===== src/rtl/beta_pkg.sv =====
// Shared types and constants for the Beta read-side operand logic.
// A write-back record tracks one in-flight instruction that will write the register file.
package beta_pkg;

    localparam int              XLEN     = 32;
    localparam int              RA_W     = 5;
    localparam logic [RA_W-1:0] ZERO_REG = 5'd31;

    typedef struct packed {
        logic            vld;
        logic [RA_W-1:0] dst;
        logic            is_load;
    } wb_rec_t;

    // True when a live record targets the given source register.
    function automatic logic rec_match(input wb_rec_t rec, input logic [RA_W-1:0] ra);
        return rec.vld && (rec.dst == ra);
    endfunction

endpackage


===== src/rtl/operand_fwd_mux.sv =====
// Combinational source resolve for one operand: picks the youngest pending result
// over the file data and flags a hazard when that result is a load still in flight.
module operand_fwd_mux
    import beta_pkg::*;
#(
    parameter int XLEN_P = XLEN
) (
    input  logic [RA_W-1:0]   i_ra,
    input  wb_rec_t           i_ex_rec,
    input  wb_rec_t           i_mem_rec,
    input  wb_rec_t           i_wb_rec,
    input  logic [XLEN_P-1:0] i_ex_wd,
    input  logic [XLEN_P-1:0] i_mem_wd,
    input  logic [XLEN_P-1:0] i_wb_wd,
    input  logic [XLEN_P-1:0] i_rf_rd,
    output logic [XLEN_P-1:0] o_val,
    output logic              o_hit,
    output logic              o_hazard
);

    // A load in WB already has its data on i_wb_wd, so its load flag is irrelevant here.
    logic w_unused_wb_ld;
    assign w_unused_wb_ld = i_wb_rec.is_load;

    // Priority resolve, youngest stage first; WB must win over the file because the
    // file write lands on the same edge and i_rf_rd is still stale this cycle.
    always_comb begin
        o_val    = i_rf_rd;
        o_hit    = 1'b0;
        o_hazard = 1'b0;
        if (i_ra == ZERO_REG) begin
            o_val    = {XLEN_P{1'b0}};
            o_hit    = 1'b0;
            o_hazard = 1'b0;
        end else if (rec_match(i_ex_rec, i_ra)) begin
            o_val    = i_ex_wd;
            o_hit    = 1'b1;
            o_hazard = i_ex_rec.is_load;
        end else if (rec_match(i_mem_rec, i_ra)) begin
            o_val    = i_mem_wd;
            o_hit    = 1'b1;
            o_hazard = i_mem_rec.is_load;
        end else if (rec_match(i_wb_rec, i_ra)) begin
            o_val    = i_wb_wd;
            o_hit    = 1'b1;
            o_hazard = 1'b0;
        end else begin
            o_val    = i_rf_rd;
            o_hit    = 1'b0;
            o_hazard = 1'b0;
        end
    end

endmodule


===== src/rtl/operand_bypass.sv =====
// Read-side companion of the Beta register file: tracks EX/MEM/WB writes, forwards
// the youngest result, stalls decode on load-use and registers operands for EX.
module operand_bypass
    import beta_pkg::*;
#(
    parameter int XLEN_P = XLEN
) (
    input  logic              clk,
    input  logic              rst_n,
    input  logic              id_valid,
    output logic              id_ready,
    input  logic [RA_W-1:0]   id_ra1,
    input  logic [RA_W-1:0]   id_ra2,
    input  logic [RA_W-1:0]   id_dst,
    input  logic              id_we,
    input  logic              id_is_load,
    output logic [RA_W-1:0]   rf_ra1,
    output logic [RA_W-1:0]   rf_ra2,
    input  logic [XLEN_P-1:0] rf_rd1,
    input  logic [XLEN_P-1:0] rf_rd2,
    input  logic [XLEN_P-1:0] ex_wd,
    input  logic [XLEN_P-1:0] mem_wd,
    input  logic [XLEN_P-1:0] wb_wd,
    input  logic              pipe_hold,
    output logic [XLEN_P-1:0] op_a,
    output logic [XLEN_P-1:0] op_b,
    output logic              op_valid,
    output logic [1:0]        fwd_hits
);

    wb_rec_t           r_ex_rec;
    wb_rec_t           r_mem_rec;
    wb_rec_t           r_wb_rec;
    logic [XLEN_P-1:0] r_op_a;
    logic [XLEN_P-1:0] r_op_b;
    logic              r_op_valid;
    logic [1:0]        r_fwd_hits;

    logic [XLEN_P-1:0] w_val_a;
    logic [XLEN_P-1:0] w_val_b;
    logic              w_hit_a;
    logic              w_hit_b;
    logic              w_haz_a;
    logic              w_haz_b;
    logic              w_issue;

    assign rf_ra1 = id_ra1;
    assign rf_ra2 = id_ra2;

    operand_fwd_mux #(.XLEN_P(XLEN_P)) u_fwd_a (
        .i_ra      (id_ra1),
        .i_ex_rec  (r_ex_rec),
        .i_mem_rec (r_mem_rec),
        .i_wb_rec  (r_wb_rec),
        .i_ex_wd   (ex_wd),
        .i_mem_wd  (mem_wd),
        .i_wb_wd   (wb_wd),
        .i_rf_rd   (rf_rd1),
        .o_val     (w_val_a),
        .o_hit     (w_hit_a),
        .o_hazard  (w_haz_a)
    );

    operand_fwd_mux #(.XLEN_P(XLEN_P)) u_fwd_b (
        .i_ra      (id_ra2),
        .i_ex_rec  (r_ex_rec),
        .i_mem_rec (r_mem_rec),
        .i_wb_rec  (r_wb_rec),
        .i_ex_wd   (ex_wd),
        .i_mem_wd  (mem_wd),
        .i_wb_wd   (wb_wd),
        .i_rf_rd   (rf_rd2),
        .o_val     (w_val_b),
        .o_hit     (w_hit_b),
        .o_hazard  (w_haz_b)
    );

    assign id_ready = rst_n & ~pipe_hold & ~(id_valid & (w_haz_a | w_haz_b));
    assign w_issue  = id_valid & id_ready;

    // Record pipeline and EX operand registers; hold freezes everything, a
    // non-issuing cycle pushes a bubble while older records keep draining.
    always_ff @(posedge clk) begin
        if (!rst_n) begin
            r_ex_rec   <= '0;
            r_mem_rec  <= '0;
            r_wb_rec   <= '0;
            r_op_a     <= {XLEN_P{1'b0}};
            r_op_b     <= {XLEN_P{1'b0}};
            r_op_valid <= 1'b0;
            r_fwd_hits <= 2'b00;
        end else if (pipe_hold) begin
            r_ex_rec   <= r_ex_rec;
            r_mem_rec  <= r_mem_rec;
            r_wb_rec   <= r_wb_rec;
            r_op_valid <= r_op_valid;
        end else begin
            r_wb_rec  <= r_mem_rec;
            r_mem_rec <= r_ex_rec;
            if (w_issue) begin
                r_ex_rec   <= '{vld: id_we, dst: id_dst, is_load: id_is_load};
                r_op_a     <= w_val_a;
                r_op_b     <= w_val_b;
                r_fwd_hits <= {w_hit_b, w_hit_a};
                r_op_valid <= 1'b1;
            end else begin
                r_ex_rec.vld <= 1'b0;
                r_op_valid   <= 1'b0;
            end
        end
    end

    assign op_a     = r_op_a;
    assign op_b     = r_op_b;
    assign op_valid = r_op_valid;
    assign fwd_hits = r_fwd_hits;

endmodule


===== config.mk =====
export PLATFORM = asap7
export DESIGN_NAME = operand_bypass
export DESIGN_NICKNAME = d
export VERILOG_FILES = /design/src/rtl/beta_pkg.sv /design/src/rtl/operand_fwd_mux.sv /design/src/rtl/operand_bypass.sv
export SDC_FILE = /design/constraint.sdc
export NUM_CORES = 1
export LEC_CHECK = 0
export BUFFER_PORTS_ARGS = -buffer_cell BUFx3_ASAP7_75t_R
export CORE_MARGIN = 1
export CORE_UTILIZATION = 51
export CORNER = TC
export CTS_CLUSTER_SIZE = 28
export DETAILED_ROUTE_END_ITERATION = 7
export GPL_TIMING_DRIVEN = 0
export PLACE_DENSITY = 0.82
export SYNTH_ARGS = -nofsm -noshare
export SYNTH_HDL_FRONTEND = slang
export SYNTH_SLANG_ARGS = --single-unit

===== constraint.sdc =====
# times in ps, capacitances in fF
create_clock -name clk -period 480 [get_ports clk]
set_input_delay 0 -clock clk [delete_from_list [all_inputs] [get_ports clk]]
set_output_delay 0 -clock clk [all_outputs]
set_load 0.5 [all_outputs]

### Word-level counts from Yosys, hierarchy flattened

Cells that the tools add are included.

* bitwise logic cells: 7
* mux-type cells: 24
* reductions and logical operators: 7
* equal/unequal tests: 8

Operators by type and width (count)
* 32-bit 2-to-1 mux: 8
* 5-bit == test: 6
* 1-bit 2-to-1 mux: 16
* 5-bit == test, second input constant: 2
* 1-bit logical AND: 6
* 1-bit AND: 4
* 1-bit inverter: 2
* 2-bit AND reduction: 1
* 1-bit bitwise OR: 1

* input bits: 181
* flip-flop bits (word level): 87
* output and inout port bits: 78
* word-level logic and storage cells: 58

### Logic depth before layout (Yosys ltp)

Gate-level depths: netlist (run 1).

* word-level depth: 11
* mapped depth: 11
* depth with buffers taken out: 7

### Hierarchy

From an unflattened synthesis (run 1), not the netlist that was laid out.

* cells, all modules: 883
* area, all modules: 109.365 um2

Modules (own cells, without submodules)
* operand_bypass: cells each 419, area an instance 55.098 um2, sequential area each 25.661 um2, times used 1
* operand_fwd_mux: cells each 232, area an instance 27.133 um2, sequential area each 0.000 um2, times used 2

### Worst setup path after synthesis (run 1)

Ideal clock, no wire load.

* kind: flip-flop to flip-flop
* from: register r_ex_rec[1] (netlist name)
* to: register r_ex_rec[4] (netlist name)
* library setup time: 20.1 ps
* period minus slack after synthesis: 356.7 ps
* cell stages (with the launch flop): 12
* path buffers: 4
* data arrival time: 336.6 ps
* required time: 459.9 ps
* setup slack: 123.3 ps
* cells stage by stage: DFFHQNx1 > BUFx4f > AO21x1 > OR5x1 > OA211x2 > BUFx4f > AO31x2 > AO21x2 > BUFx6f > BUFx6f > NAND2x1 > OA211x2

* longest elaborated chain between the ends: 10
* elaborated cells on any way between the ends: 14
* those cells by class: 2 x eq/ne; 4 x mux; 5 x bitwise; 3 x reduce/logical

Ends and longest elaborated chain
* start, declared: line operand_bypass.sv:31 `wb_rec_t r_ex_rec;`
* start signal, assigned: line operand_bypass.sv:93 `r_ex_rec <= r_ex_rec;`
* start signal, assigned: line operand_bypass.sv:101 `r_ex_rec <= '{vld: id_we, dst: id_dst, is_load: id_is_load};`
* 5-bit == test: line beta_pkg.sv:17 `return rec.vld && (rec.dst == ra);`
* 1-bit logical AND: line beta_pkg.sv:17
* 1-bit 2-to-1 mux: line operand_fwd_mux.sv:35 `end else if (rec_match(i_ex_rec, i_ra)) begin`
* 1-bit 2-to-1 mux: line operand_fwd_mux.sv:31 `if (i_ra == ZERO_REG) begin`
* 1-bit bitwise OR *: line operand_bypass.sv:78 `assign id_ready = rst_n & ~pipe_hold & ~(id_valid & (w_haz_a | w_haz_b));`
* 1-bit AND *: line operand_bypass.sv:78
* 1-bit inverter *: line operand_bypass.sv:78
* 1-bit AND *: line operand_bypass.sv:78
* 1-bit AND *: line operand_bypass.sv:79 `assign w_issue = id_valid & id_ready;`
* 2-bit AND reduction (no line) *

Every way passes the cells marked *; elsewhere a longest branch is shown, timed or not.
A chain may end at the register's enable or synchronous reset.

### Worst setup path after layout (run 1)

* from: register r_ex_rec[1] (netlist name)
* to: register r_op_b[30] (netlist: op_b[30])

* longest elaborated chain between the ends: 10
* elaborated cells on any way between the ends: 16
* those cells by class: 2 x eq/ne; 6 x mux; 5 x bitwise; 3 x reduce/logical

Ends and longest elaborated chain
* 5-bit == test: line beta_pkg.sv:17
* 1-bit logical AND: line beta_pkg.sv:17
* 1-bit 2-to-1 mux: line operand_fwd_mux.sv:35
* 1-bit 2-to-1 mux: line operand_fwd_mux.sv:31
* 1-bit bitwise OR: line operand_bypass.sv:78
* 1-bit AND: line operand_bypass.sv:78
* 1-bit inverter: line operand_bypass.sv:78
* 1-bit AND: line operand_bypass.sv:78
* 1-bit AND: line operand_bypass.sv:79
* 2-bit AND reduction (no line)
* end signal, assigned: line operand_bypass.sv:89 `r_op_b <= {XLEN_P{1'b0}};`
* end signal, assigned: line operand_bypass.sv:103 `r_op_b <= w_val_b;`
* end, declared: line operand_bypass.sv:35 `logic [XLEN_P-1:0] r_op_b;`

Several ways; a longest one is shown, not always the timed one.

==> impl_summary.txt, run 1 <==
----------------------------------------------------
[Route]
  Post-Route WL ... 2940 µm
  DR iter-0 viols ... 255
  Antenna-violating nets left ... 0
  M3 layer wire length in the routed design ... 1410 µm
  Vias post-DR ... 9214
  Wire length on M4 ... 408 µm
  DR pass1 iterations ... 4
  Remaining routing DRC violations ... 0
  Vias per cell ... 7.27
  M2 Routed Length ... 924 µm
  Routed len/inst ... 2.32 µm

[Global route]
  Overall routing resource usage ... 15.0%
  Overflow after GRT ... 0
  Global-route wire length before repair ... 4290 µm
  Pin count of the biggest net entering global routing ... 14
  Vias in the first global route ... 8457

[Critical path]
  Flop-to-flop setup slack ... 80 ps
  Worst Reg-to-Reg Cells ... 11
  Terminus of the critical flop-to-flop path ... op_b[30]
  Critical Path Start Type ... flip-flop
  Element type at the critical path end ... flip-flop
  Critical path type ... reg2reg
  Beginning of the worst register-to-register path ... r_ex_rec[1]
  Worst setup path endpoint ... op_b[30]
  Worst-path maximum fanout ... 10
  WP data arrival ... 456 ps
  Data required, critical path ... 535 ps
  Worst setup startpoint ... r_ex_rec[1]

[Timing]
  Setup repair after global routing missed its margin ... no
  Max Fclk ... 2500 MHz
  Count of final max-slew check failures ... 0
  Period utilization ... 83.4%
  Final critical-path required period ... 400 ps
  Slew @ Worst Pin ... 65.1 ps
  Final setup skew ... 5.24 ps
  Number of endpoints failing setup at the final stage ... 0
  Total negative setup slack ... 0 ps
  Headroom to the max-slew limit ... 79.7%
  Final hold viol count ... 0

[Cells and area]
  Number of nets in the layout ... 1351
  Post-synthesis to final-layout area growth ... 51.5%
  Layout filler cell count ... 791
  Final Cell Area ... 131 µm²
  Number of antenna repair diodes ... 0
  Share of final-layout standard cells stronger than drive strength 1 ... 69.6%

[Synthesis]
  Share of synthesized area occupied by flip-flops and latches ... 29.4%
  Commonest cells post-synth ... 87 x DFFHQNx1_ASAP7_75t_R, 80 x INVx1_ASAP7_75t_R, 61 x BUFx2_ASAP7_75t_R, 55 x OA211x2_ASAP7_75t_R, 40 x AND2x2_ASAP7_75t_R
  Instance count of the mapped netlist ... 660
  Number of nets in the synthesized netlist ... 841
  Async set-or-reset flop fraction in the synthesized netlist ... 0%
  Synthesized area ... 86.4 µm²
  Average size of a mapped cell ... 0.131 µm²
  Count leader, synth ... DFFHQNx1_ASAP7_75t_R
  Main area contributors after synthesis ... DFFHQNx1_ASAP7_75t_R 29%, AO31x2_ASAP7_75t_R 9.2%, OA211x2_ASAP7_75t_R 7.4%
  Count of cell types in the netlist ... 35
  Top flip-flop cell by instance count after synthesis ... DFFHQNx1_ASAP7_75t_R
  Post-synth top area share ... 29.4%
  Number of storage elements in the synthesis netlist ... 87
  Biggest area consumer among synthesized cells ... DFFHQNx1_ASAP7_75t_R
  Synth warn ... 1

[Clock network]
  Clock insertion delay at the later pin of the skew report ... 67 ps
  TritonCTS sink count ... 87
  H-tree depth reported by CTS ... 3
  Number of buffers created by CTS ... 9
  Cell at the root of the clock tree ... BUFx4_ASAP7_75t_R
  Clock slew seen by the registers of the worst setup and hold paths ... 26 ps
  Buffers inserted during post-CTS setup optimization ... 0
  CTS tree ... built
  Largest buffer count on any clock path ... 2
  Count of cells resized by post-cts repair ... 0

[Power]
  Static power due to leakage ... 127 nW
  Pwr per Cell Area ... 4080 nW/µm²
  VDD IR-drop max ... 1520 µV

[Floorplanning]
  Die outline area ... 225 µm²
  Number of placed I/O pins ... 259
  Starting density of the core ... 52.5%
  Core region area ... 164 µm²
  Die extent in x ... 15.0 µm
  Chip height ... 15.0 µm
  Number of placement rows ... 47

[Place]
  Sum of net half-perimeters after detailed placement ... 2020 µm
  Input/output buffers ... 254
  Placer's final routability congestion estimate ... 0.574
  Placed instance area ... 111 µm²

[Outcome]
  Status ... finished, final reports clean

[Min path]
  Hold crit path type ... in2reg

[Job]
  Count of max-cap constraint violations ... 0

----------------------------------------------------
==> routing by layer <==
| layer | up-vias | global-route usage [%] | part of all wire, % |
|---|---|---|---|
| M1 | 3459 | - | - |
| M2 | 4741 | 31.7 | 31 |
| M3 | 826 | 30.5 | 48 |
| M4 | 186 | 5.43 | 14 |
| M5 | 2 | 5.85 | 6.4 |
| M6 | 0 | 0 | 0 |
| M7 | - | 0 | 0 |
==> state kept, by name, summed over array words and instances (netlist names) <==
register,flops
op_a,32
op_b,32
r_ex_rec,7
r_mem_rec,7
r_wb_rec,6
fwd_hits,2
op_valid,1
==> how the worst min path moves through the flow <==
| stage | startpoint | end | cells past startpoint |
|---|---|---|---|
| final | wb_wd[30] | op_a[30] | 4 |
| after global routing | wb_wd[30] | op_a[30] | 4 |
| after CTS | ex_wd[7] | op_b[7] | 3 |
| after detailed placement | id_ra2[2] | rf_ra2[2] | 2 |
| after global placement | id_ra2[0] | rf_ra2[0] | 2 |
| after floorplan | id_ra1[0] | rf_ra1[0] | 1 |
==> logic make-up after synthesis <==
logic type             count (synthesis)  share of synthesized area [%]
AO/OA/AOI/OAI                        235                           38.4
buffers and inverters                158                           11.4
flip-flops                            87                           29.4
XOR/XNOR                              24                           4.46
AND/OR/NAND/NOR                      156                           16.3
==> stage by stage <==
| step | utilization [%] | hold slack, ps | cells | power [mW] | setup slack (ps) |
|---|---|---|---|---|---|
| 2_1_floorplan | - | 13.1 | 660 | 0.315 | 123 |
| 3_3_place_gp | 67.7 | 28.0 | 1008 | 0.372 | 97.7 |
| 3_5_place_dp | 67.7 | 28.0 | 1008 | 0.372 | 96.9 |
| 4_1_cts | 77.9 | -20.0 | 1230 | 0.524 | 81.3 |
| 5_1_grt | 79.6 | 3.94 | 1268 | 0.546 | 67.3 |
| 6_report | 79.6 | 6.38 | 1268 | 0.534 | 79.6 |
==> repair_timing <==
| item | CTS | global route |
|---|---|---|
| endpoints found under the setup margin | 0 | 0 |
| hold buffers | 207 | 38 |
| endpoints found under the hold margin | 71 | 13 |
==> report_power, final <==
part | internal [mW] | total (mW) | switching (mW)
combinational | 0.110 | 0.171 | 0.0608
clock | 0.0588 | 0.134 | 0.0756
sequential | 0.225 | 0.229 | 0.00465
==> final cells by class <==
| class | count | area [µm²] | share of cell area [%] |
|---|---|---|---|
| Buffer | 78 | 6.37 | 4.87 |
| Clock buffer | 13 | 1.52 | 1.16 |
| Clock inverter | 2 | 0.146 | 0.111 |
| Inverter | 80 | 3.50 | 2.67 |
| Multi-Input combinational cell | 415 | 51.1 | 39.1 |
| Sequential cell | 87 | 25.4 | 19.4 |
| Tap cell | 94 | 2.74 | 2.09 |
| Timing Repair Buffer | 499 | 40.1 | 30.6 |
==> layout by cell type (no fill, tap or decap), drive strengths merged, types with 2 or more instances in the layout <==
| master | n |
|---|---|
| OR3 | 3 |
| OR2 | 36 |
| XOR2 | 12 |
| AO222 | 32 |
| AO32 | 32 |
| AO31 | 34 |
| AOI21 | 3 |
| AO221 | 32 |
| OA211 | 55 |
| OR4 | 3 |
| AO21 | 39 |
| NAND2 | 27 |
| BUF | 590 |
| INV | 82 |
| NOR2 | 5 |
| AND3 | 34 |
| AND4 | 2 |
| DFFHQN | 87 |
| XNOR2 | 12 |
| AND5 | 3 |
| AND2 | 40 |
| OAI22 | 2 |
| AO22 | 2 |
==> critical path, cell delays in order (launching register included) <==
cell and delay, ps:
DFFHQNx1_ASAP7_75t_R 55, BUFx4f_ASAP7_75t_R 28, AO21x1_ASAP7_75t_R 24, OR5x1_ASAP7_75t_R 53
OA211x2_ASAP7_75t_R 37, BUFx4f_ASAP7_75t_R 24, AO31x2_ASAP7_75t_R 24, AOI21x1_ASAP7_75t_R 22
BUFx3_ASAP7_75t_R 38, BUFx4f_ASAP7_75t_R 36, AO31x2_ASAP7_75t_R 27, BUFx2_ASAP7_75t_R 17
No activity file was read; power rests on OpenSTA's default activity.
==> inputs of run 2 (changes only) <==
==> constraint.sdc (replaced) <==
# times in ps, capacitances in fF
create_clock -name clk -period 395 [get_ports clk]
set_input_delay 0 -clock clk [delete_from_list [all_inputs] [get_ports clk]]
set_output_delay 0 -clock clk [all_outputs]
set_load 0.5 [all_outputs]
==> impl_summary.txt, run 2 (synthesized netlist as in run 1, its figures left out) <==
----------------------------------------------------
[Timing]
  Max Fclk ... 2580 MHz (was 2500 MHz)
  Final hold viol count ... 0 (unchanged)
  Headroom to the max-slew limit ... 79.9% (was 79.7%)
  Slew @ Worst Pin ... 64.2 ps (was 65.1 ps)
  Total negative setup slack ... 0 ps (unchanged)
  Setup repair after global routing missed its margin ... no (unchanged)
  Final critical-path required period ... 388 ps (was 400 ps)
  Count of final max-slew check failures ... 0 (unchanged)
  Period utilization ... 98.2% (was 83.4%)
  Final setup skew ... 5.05 ps (was 5.24 ps)
  Number of endpoints failing setup at the final stage ... 0 (unchanged)

[Global route]
  Overflow after GRT ... 0 (unchanged)
  Vias in the first global route ... 8451 (was 8457)
  Global-route wire length before repair ... 4290 µm (about the same)
  Overall routing resource usage ... 15.0% (about the same)
  Pin count of the biggest net entering global routing ... 14 (unchanged)

[Clock network]
  Largest buffer count on any clock path ... 2 (unchanged)
  Number of buffers created by CTS ... 9 (unchanged)
  CTS tree ... built (unchanged)
  Clock slew seen by the registers of the worst setup and hold paths ... 27 ps (was 26 ps)
  Cell at the root of the clock tree ... BUFx4_ASAP7_75t_R (unchanged)
  Clock insertion delay at the later pin of the skew report ... 66 ps (was 67 ps)
  TritonCTS sink count ... 87 (unchanged)
  H-tree depth reported by CTS ... 3 (unchanged)

[Critical path]
  Combined buffer and inverter count along the critical path ... 3 (was 5)
  Flop-to-flop setup slack ... 7 ps (was 80 ps)
  Cell-by-cell trace of the critical path ... XNOR2x2 > OR4x1 > OR3x1 > OAI21x1 > AO21x2 > BUFx6f > BUFx6f > BUFx6f > AND3x1 > AO31x2 (was BUFx4f > AO21x1 > OR5x1 > OA211x2 > BUFx4f > AO31x2 > AOI21x1 > BUFx3 > BUFx4f > AO31x2 > BUFx2)
  Top cell by count, worst path ... BUFx6f_ASAP7_75t_R (was BUFx4f_ASAP7_75t_R)
  Data required, critical path ... 448 ps (was 535 ps)
  Critical Path Start Type ... flip-flop (unchanged)
  Critical path type ... reg2reg (unchanged)
  Worst-path maximum fanout ... 10 (unchanged)
  Element type at the critical path end ... flip-flop (unchanged)
  Cell type group with the largest total delay on the critical path ... simple AND/OR/NAND/NOR gates (was buffers and inverters)
  Master of the slowest instance on the critical path ... DFFHQNx1_ASAP7_75t_R (unchanged)
  WP data arrival ... 441 ps (was 456 ps)
  Worst path max stage delay ... 74 ps (was 55 ps)

[Min path]
  Hold crit path type ... in2reg (unchanged)

[Route]
  Remaining routing DRC violations ... 0 (unchanged)
  Antenna-violating nets left ... 0 (unchanged)
  Vias per cell ... 7.25 (was 7.27)
  M3 layer wire length in the routed design ... 1410 µm (about the same)
  Vias post-DR ... 9242 (was 9214)
  DR pass1 iterations ... 6 (was 4)
  Post-Route WL ... 2940 µm (unchanged)
  M2 Routed Length ... 914 µm (was 924 µm)
  Routed len/inst ... 2.30 µm (was 2.32 µm)
  DR iter-0 viols ... 287 (was 255)
  Wire length on M4 ... 426 µm (was 408 µm)

[Cells and area]
  Most frequent standard cell in the layout excluding fill and tap cells ... BUFx2_ASAP7_75t_R (unchanged)
  Number of nets in the layout ... 1357 (was 1351)
  Number of antenna repair diodes ... 0 (unchanged)
  Utilization of the core after routing ... 80.1% (was 79.6%)
  Post-synthesis to final-layout area growth ... 52.5% (was 51.5%)
  Layout Cells excl Fill ... 1274 (was 1268)
  Leading cell types in the layout, fill and taps excluded ... 304 x BUFx2_ASAP7_75t_R, 268 x BUFx3_ASAP7_75t_R, 87 x DFFHQNx1_ASAP7_75t_R, 80 x INVx1_ASAP7_75t_R, 55 x OA211x2_ASAP7_75t_R (was 307 x BUFx2_ASAP7_75t_R, 261 x BUFx3_ASAP7_75t_R, 87 x DFFHQNx1_ASAP7_75t_R, 80 x INVx1_ASAP7_75t_R, 55 x OA211x2_ASAP7_75t_R)
  Layout filler cell count ... 793 (was 791)
  Share of final-layout standard cells stronger than drive strength 1 ... 69.9% (was 69.6%)

[Outcome]
  Status ... finished, final reports clean (unchanged)

[Floorplanning]
  Starting density of the core ... 52.5% (unchanged)
  Chip height ... 15.0 µm (unchanged)
  Die extent in x ... 15.0 µm (unchanged)
  Core region area ... 164 µm² (unchanged)
  Number of placed I/O pins ... 259 (unchanged)
  Number of placement rows ... 47 (unchanged)
  Die outline area ... 225 µm² (unchanged)

[Place]
  Placer's final routability congestion estimate ... 0.574 (unchanged)
  Sum of net half-perimeters after detailed placement ... 2020 µm (unchanged)
  Number of placed cells counting well taps ... 1008 (unchanged)
  Input/output buffers ... 254 (unchanged)

[Job]
  Count of max-cap constraint violations ... 0 (unchanged)

[Power]
  VDD IR-drop max ... 1840 µV (was 1520 µV)
  Pwr per Cell Area ... 4950 nW/µm² (was 4080 nW/µm²)
  Static power due to leakage ... 129 nW (was 127 nW)

----------------------------------------------------
==> run 2: cell count changes in the layout (fill, tap and decap cells not counted), sizes merged <==
cell / before / now
BUF: 590 / 596
==> run 2: routing by layer <==
layer	up-vias	GRT usage, %	part of all wire (%)
M1	3471	-	-
M4	175	5.43	15
M5	2	5.85	6.3
M7	-	0	0
M2	4752	31.6	31
M3	842	30.4	48
M6	0	0	0.034
==> run 2: final timing paths <==
check | start | end | cells after the start
setup / recovery | r_ex_rec[5] | op_b[19] | 10
hold / removal | wb_wd[30] | op_a[30] | 4
setup reg to reg | r_ex_rec[5] | op_b[19] | 10
hold reg to reg | op_a[30] | op_a[30] | 2
==> run 2: per-stage QoR <==
| step | hold WS [ps] | total power [mW] | worst slack, ps | instance area (µm²) |
|---|---|---|---|---|
| 2_1_floorplan | 13.1 | 0.383 | 38.3 | 86.4 |
| 3_3_place_gp | 28.0 | 0.451 | 12.7 | 111 |
| 3_5_place_dp | 28.0 | 0.452 | 11.9 | 111 |
| 4_1_cts | -20.0 | 0.637 | 4.95 | 128 |
| 5_1_grt | 3.94 | 0.665 | 1.21 | 132 |
| 6_report | 6.55 | 0.651 | 7.24 | 132 |
==> run 2: repair_timing <==
| item | CTS | global route |
|---|---|---|
| setup endpoints to repair | 0 | 36 |
| endpoints found under the hold margin | 71 | 14 |
| setup buffers | 0 | 7 |
| resized for setup | 0 | 6 |
| hold buffers | 205 | 39 |
==> run 2: area by class of cell <==
class | instances | area (µm²) | area share, %
Buffer | 78 | 6.49 | 4.93
Inverter | 80 | 3.50 | 2.66
Multi-Input combinational cell | 415 | 51.2 | 38.9
Sequential cell | 87 | 25.4 | 19.3
Clock inverter | 2 | 0.146 | 0.111
Clock buffer | 13 | 1.52 | 1.15
Timing Repair Buffer | 505 | 40.7 | 30.9
Tap cell | 94 | 2.74 | 2.08
==> run 2: where the power goes <==
part / internal [mW] / switching, mW / leakage, nW
registers: 0.273 / 0.00563 / 19.3
clock network: 0.0714 / 0.0920 / 2.05
logic: 0.135 / 0.0743 / 107
total: 0.479 / 0.172 / 129
==> run 2: worst reg2reg max path: cells and delay by family (launching register included) <==
family	cells	stage delay [ps]
DFF	1	74
and+or+nand+nor	3	118
buffers and inverters	3	63
xor gates and xnor gates	1	44
AOI/OAI and AO/OA	3	76
==> inputs of run 3 (changes only) <==
--- a/config.mk
+++ b/config.mk
@@ -5,14 +5,14 @@
 export SDC_FILE = /design/constraint.sdc
 export NUM_CORES = 1
 export LEC_CHECK = 0
-export BUFFER_PORTS_ARGS = -buffer_cell BUFx3_ASAP7_75t_R
+export BUFFER_PORTS_ARGS = -buffer_cell BUFx2_ASAP7_75t_R
 export CORE_MARGIN = 1
-export CORE_UTILIZATION = 51
+export CORE_UTILIZATION = 55
 export CORNER = TC
 export CTS_CLUSTER_SIZE = 28
 export DETAILED_ROUTE_END_ITERATION = 7
 export GPL_TIMING_DRIVEN = 0
-export PLACE_DENSITY = 0.82
+export PLACE_DENSITY = 0.88
 export SYNTH_ARGS = -nofsm -noshare
 export SYNTH_HDL_FRONTEND = slang
 export SYNTH_SLANG_ARGS = --single-unit
==> constraint.sdc (replaced) <==
# times in ps, capacitances in fF
create_clock -name clk -period 488 [get_ports clk]
set_input_delay 0 -clock clk [delete_from_list [all_inputs] [get_ports clk]]
set_output_delay 0 -clock clk [all_outputs]
set_load 0.5 [all_outputs]
==> impl_summary.txt, run 3 (synthesized netlist as in run 1, its figures left out) <==
----------------------------------------------------
[Route]
  DR pass1 iterations ... 5 (was 6)
  Routed len/inst ... 2.42 µm (was 2.30 µm)
  Remaining routing DRC violations ... 0 (unchanged)
  Antenna-violating nets left ... 0 (unchanged)
  M3 layer wire length in the routed design ... 1450 µm (was 1410 µm)
  Vias per cell ... 7.56 (was 7.25)
  Post-Route WL ... 3060 µm (was 2940 µm)
  Wire length on M4 ... 436 µm (was 426 µm)
  DR iter-0 viols ... 320 (was 287)
  M2 Routed Length ... 919 µm (was 914 µm)
  Vias post-DR ... 9567 (was 9242)

[Cells and area]
  Number of nets in the layout ... 1349 (was 1357)
  Final Cell Area ... 128 µm² (was 132 µm²)
  Post-synthesis to final-layout area growth ... 47.9% (was 52.5%)
  Leading cell types in the layout, fill and taps excluded ... 559 x BUFx2_ASAP7_75t_R, 87 x DFFHQNx1_ASAP7_75t_R, 80 x INVx1_ASAP7_75t_R, 55 x OA211x2_ASAP7_75t_R, 40 x AND2x2_ASAP7_75t_R (was 304 x BUFx2_ASAP7_75t_R, 268 x BUFx3_ASAP7_75t_R, 87 x DFFHQNx1_ASAP7_75t_R, 80 x INVx1_ASAP7_75t_R, 55 x OA211x2_ASAP7_75t_R)
  Share of final-layout standard cells stronger than drive strength 1 ... 69.6% (was 69.9%)
  Most frequent standard cell in the layout excluding fill and tap cells ... BUFx2_ASAP7_75t_R (unchanged)
  Number of antenna repair diodes ... 0 (unchanged)
  Layout filler cell count ... 690 (was 793)

[Global route]
  Overall routing resource usage ... 16.2% (was 15.0%)
  Pin count of the biggest net entering global routing ... 15 (was 14)
  Global-route wire length before repair ... 4310 µm (was 4290 µm)
  Overflow after GRT ... 0 (unchanged)
  Vias in the first global route ... 8767 (was 8451)

[Critical path]
  Critical Path Start Type ... flip-flop (unchanged)
  Data required, critical path ... 552 ps (was 448 ps)
  Worst-path maximum fanout ... 10 (unchanged)
  Critical path type ... reg2reg (unchanged)
  WP data arrival ... 466 ps (was 441 ps)
  Element type at the critical path end ... flip-flop (unchanged)

[Clock network]
  TritonCTS sink count ... 87 (unchanged)
  Clock slew seen by the registers of the worst setup and hold paths ... 26 ps (was 27 ps)
  H-tree depth reported by CTS ... 3 (unchanged)
  Number of buffers created by CTS ... 9 (unchanged)
  Cell at the root of the clock tree ... BUFx4_ASAP7_75t_R (unchanged)
  Count of cells resized by post-cts repair ... 0 (unchanged)
  Post-cts hold buffer count ... 205 (unchanged)
  Largest buffer count on any clock path ... 2 (unchanged)
  Clock insertion delay at the later pin of the skew report ... 67 ps (was 66 ps)
  Buffers inserted during post-CTS setup optimization ... 0 (unchanged)
  CTS tree ... built (unchanged)

[Timing]
  Final hold slack ... 3.72 ps (was 6.55 ps)
  Final critical-path required period ... 402 ps (was 388 ps)
  Count of final max-slew check failures ... 0 (unchanged)
  Slew @ Worst Pin ... 66.9 ps (was 64.2 ps)
  Number of endpoints failing setup at the final stage ... 0 (unchanged)
  Headroom to the max-slew limit ... 79.1% (was 79.9%)
  Final hold viol count ... 0 (unchanged)
  Final setup skew ... 5.24 ps (was 5.05 ps)
  Total negative setup slack ... 0 ps (unchanged)
  Max Fclk ... 2490 MHz (was 2580 MHz)
  Period utilization ... 82.4% (was 98.2%)
  Setup repair after global routing missed its margin ... no (unchanged)

[Floorplanning]
  Die extent in x ... 14.5 µm (was 15.0 µm)
  Starting density of the core ... 55.8% (was 52.5%)
  Number of placement rows ... 46 (was 47)
  Die outline area ... 211 µm² (was 225 µm²)
  Chip height ... 14.5 µm (was 15.0 µm)
  Core region area ... 155 µm² (was 164 µm²)
  Number of placed I/O pins ... 259 (unchanged)

[Place]
  Input/output buffers ... 254 (unchanged)
  Sum of net half-perimeters after detailed placement ... 1990 µm (was 2020 µm)
  Placer's final routability congestion estimate ... 0.578 (was 0.574)
  Placed instance area ... 108 µm² (was 111 µm²)

[Job]
  Count of max-cap constraint violations ... 0 (unchanged)

[Outcome]
  Status ... finished, final reports clean (unchanged)

[Power]
  VDD IR-drop max ... 2930 µV (was 1840 µV)
  Pwr per Cell Area ... 4380 nW/µm² (was 4950 nW/µm²)
  Static power due to leakage ... 118 nW (was 129 nW)
  Total Power Consumption ... 0.560 mW (was 0.651 mW)

[Min path]
  Hold crit path type ... in2reg (unchanged)

----------------------------------------------------
-- run 3: report_power, final --
group | switching [mW] | internal [mW]
combinational | 0.0610 | 0.0969
clock | 0.0785 | 0.0980
sequential | 0.00474 | 0.221
-- run 3: worst paths after layout --
path | from | to | slack [ps] | depth (start not counted)
setup / recovery | r_ex_rec[2] | op_a[29] | 86 | 10
hold / removal | id_we | r_ex_rec[6] | 4 | 5
setup reg to reg | r_ex_rec[2] | op_a[29] | 86 | 10
hold reg to reg | op_b[27] | op_b[27] | 72 | 3
-- run 3: layout make-up --
type	count	area [µm²]	share of cell area (%)
multi-input combinational	415	51.1	40.0
timing repair buffer	497	36.2	28.4
sequential	87	25.4	19.9
buffer	78	6.37	4.99
inverter	80	3.50	2.74
tap	92	2.68	2.10
clock buffer	15	2.39	1.87
clock inverter	1	0.102	0.0799
-- run 3: stage by stage --
stage                     cells  setup slack [ps]  utilization [%]
after CTS                  1227              95.4             80.7
after global placement     1006               105             69.4
after floorplan             660               131                -
after global routing       1265              84.6             82.5
after detailed placement   1006               102             69.4
final                      1265              86.0             82.5
-- run 3: layer usage --
| layer | part of all wire [%] | global-route usage [%] | vias up |
|---|---|---|---|
| M7 | 0 | 0 | - |
| M6 | 0 | 0 | 0 |
| M5 | 8.2 | 8.12 | 2 |
| M4 | 14 | 5.43 | 246 |
| M3 | 47 | 33.7 | 968 |
| M2 | 30 | 31.7 | 4895 |
| M1 | - | - | 3456 |
-- run 3: critical path: stages (launching register included) --
cell,delay (ps)
DFFHQNx1_ASAP7_75t_R,56
BUFx2_ASAP7_75t_R,34
XNOR2x2_ASAP7_75t_R,40
OR4x1_ASAP7_75t_R,42
NOR2x1_ASAP7_75t_R,37
NOR2x1_ASAP7_75t_R,37
BUFx2_ASAP7_75t_R,44
AO221x1_ASAP7_75t_R,37
BUFx2_ASAP7_75t_R,21
AO32x1_ASAP7_75t_R,29
BUFx2_ASAP7_75t_R,19
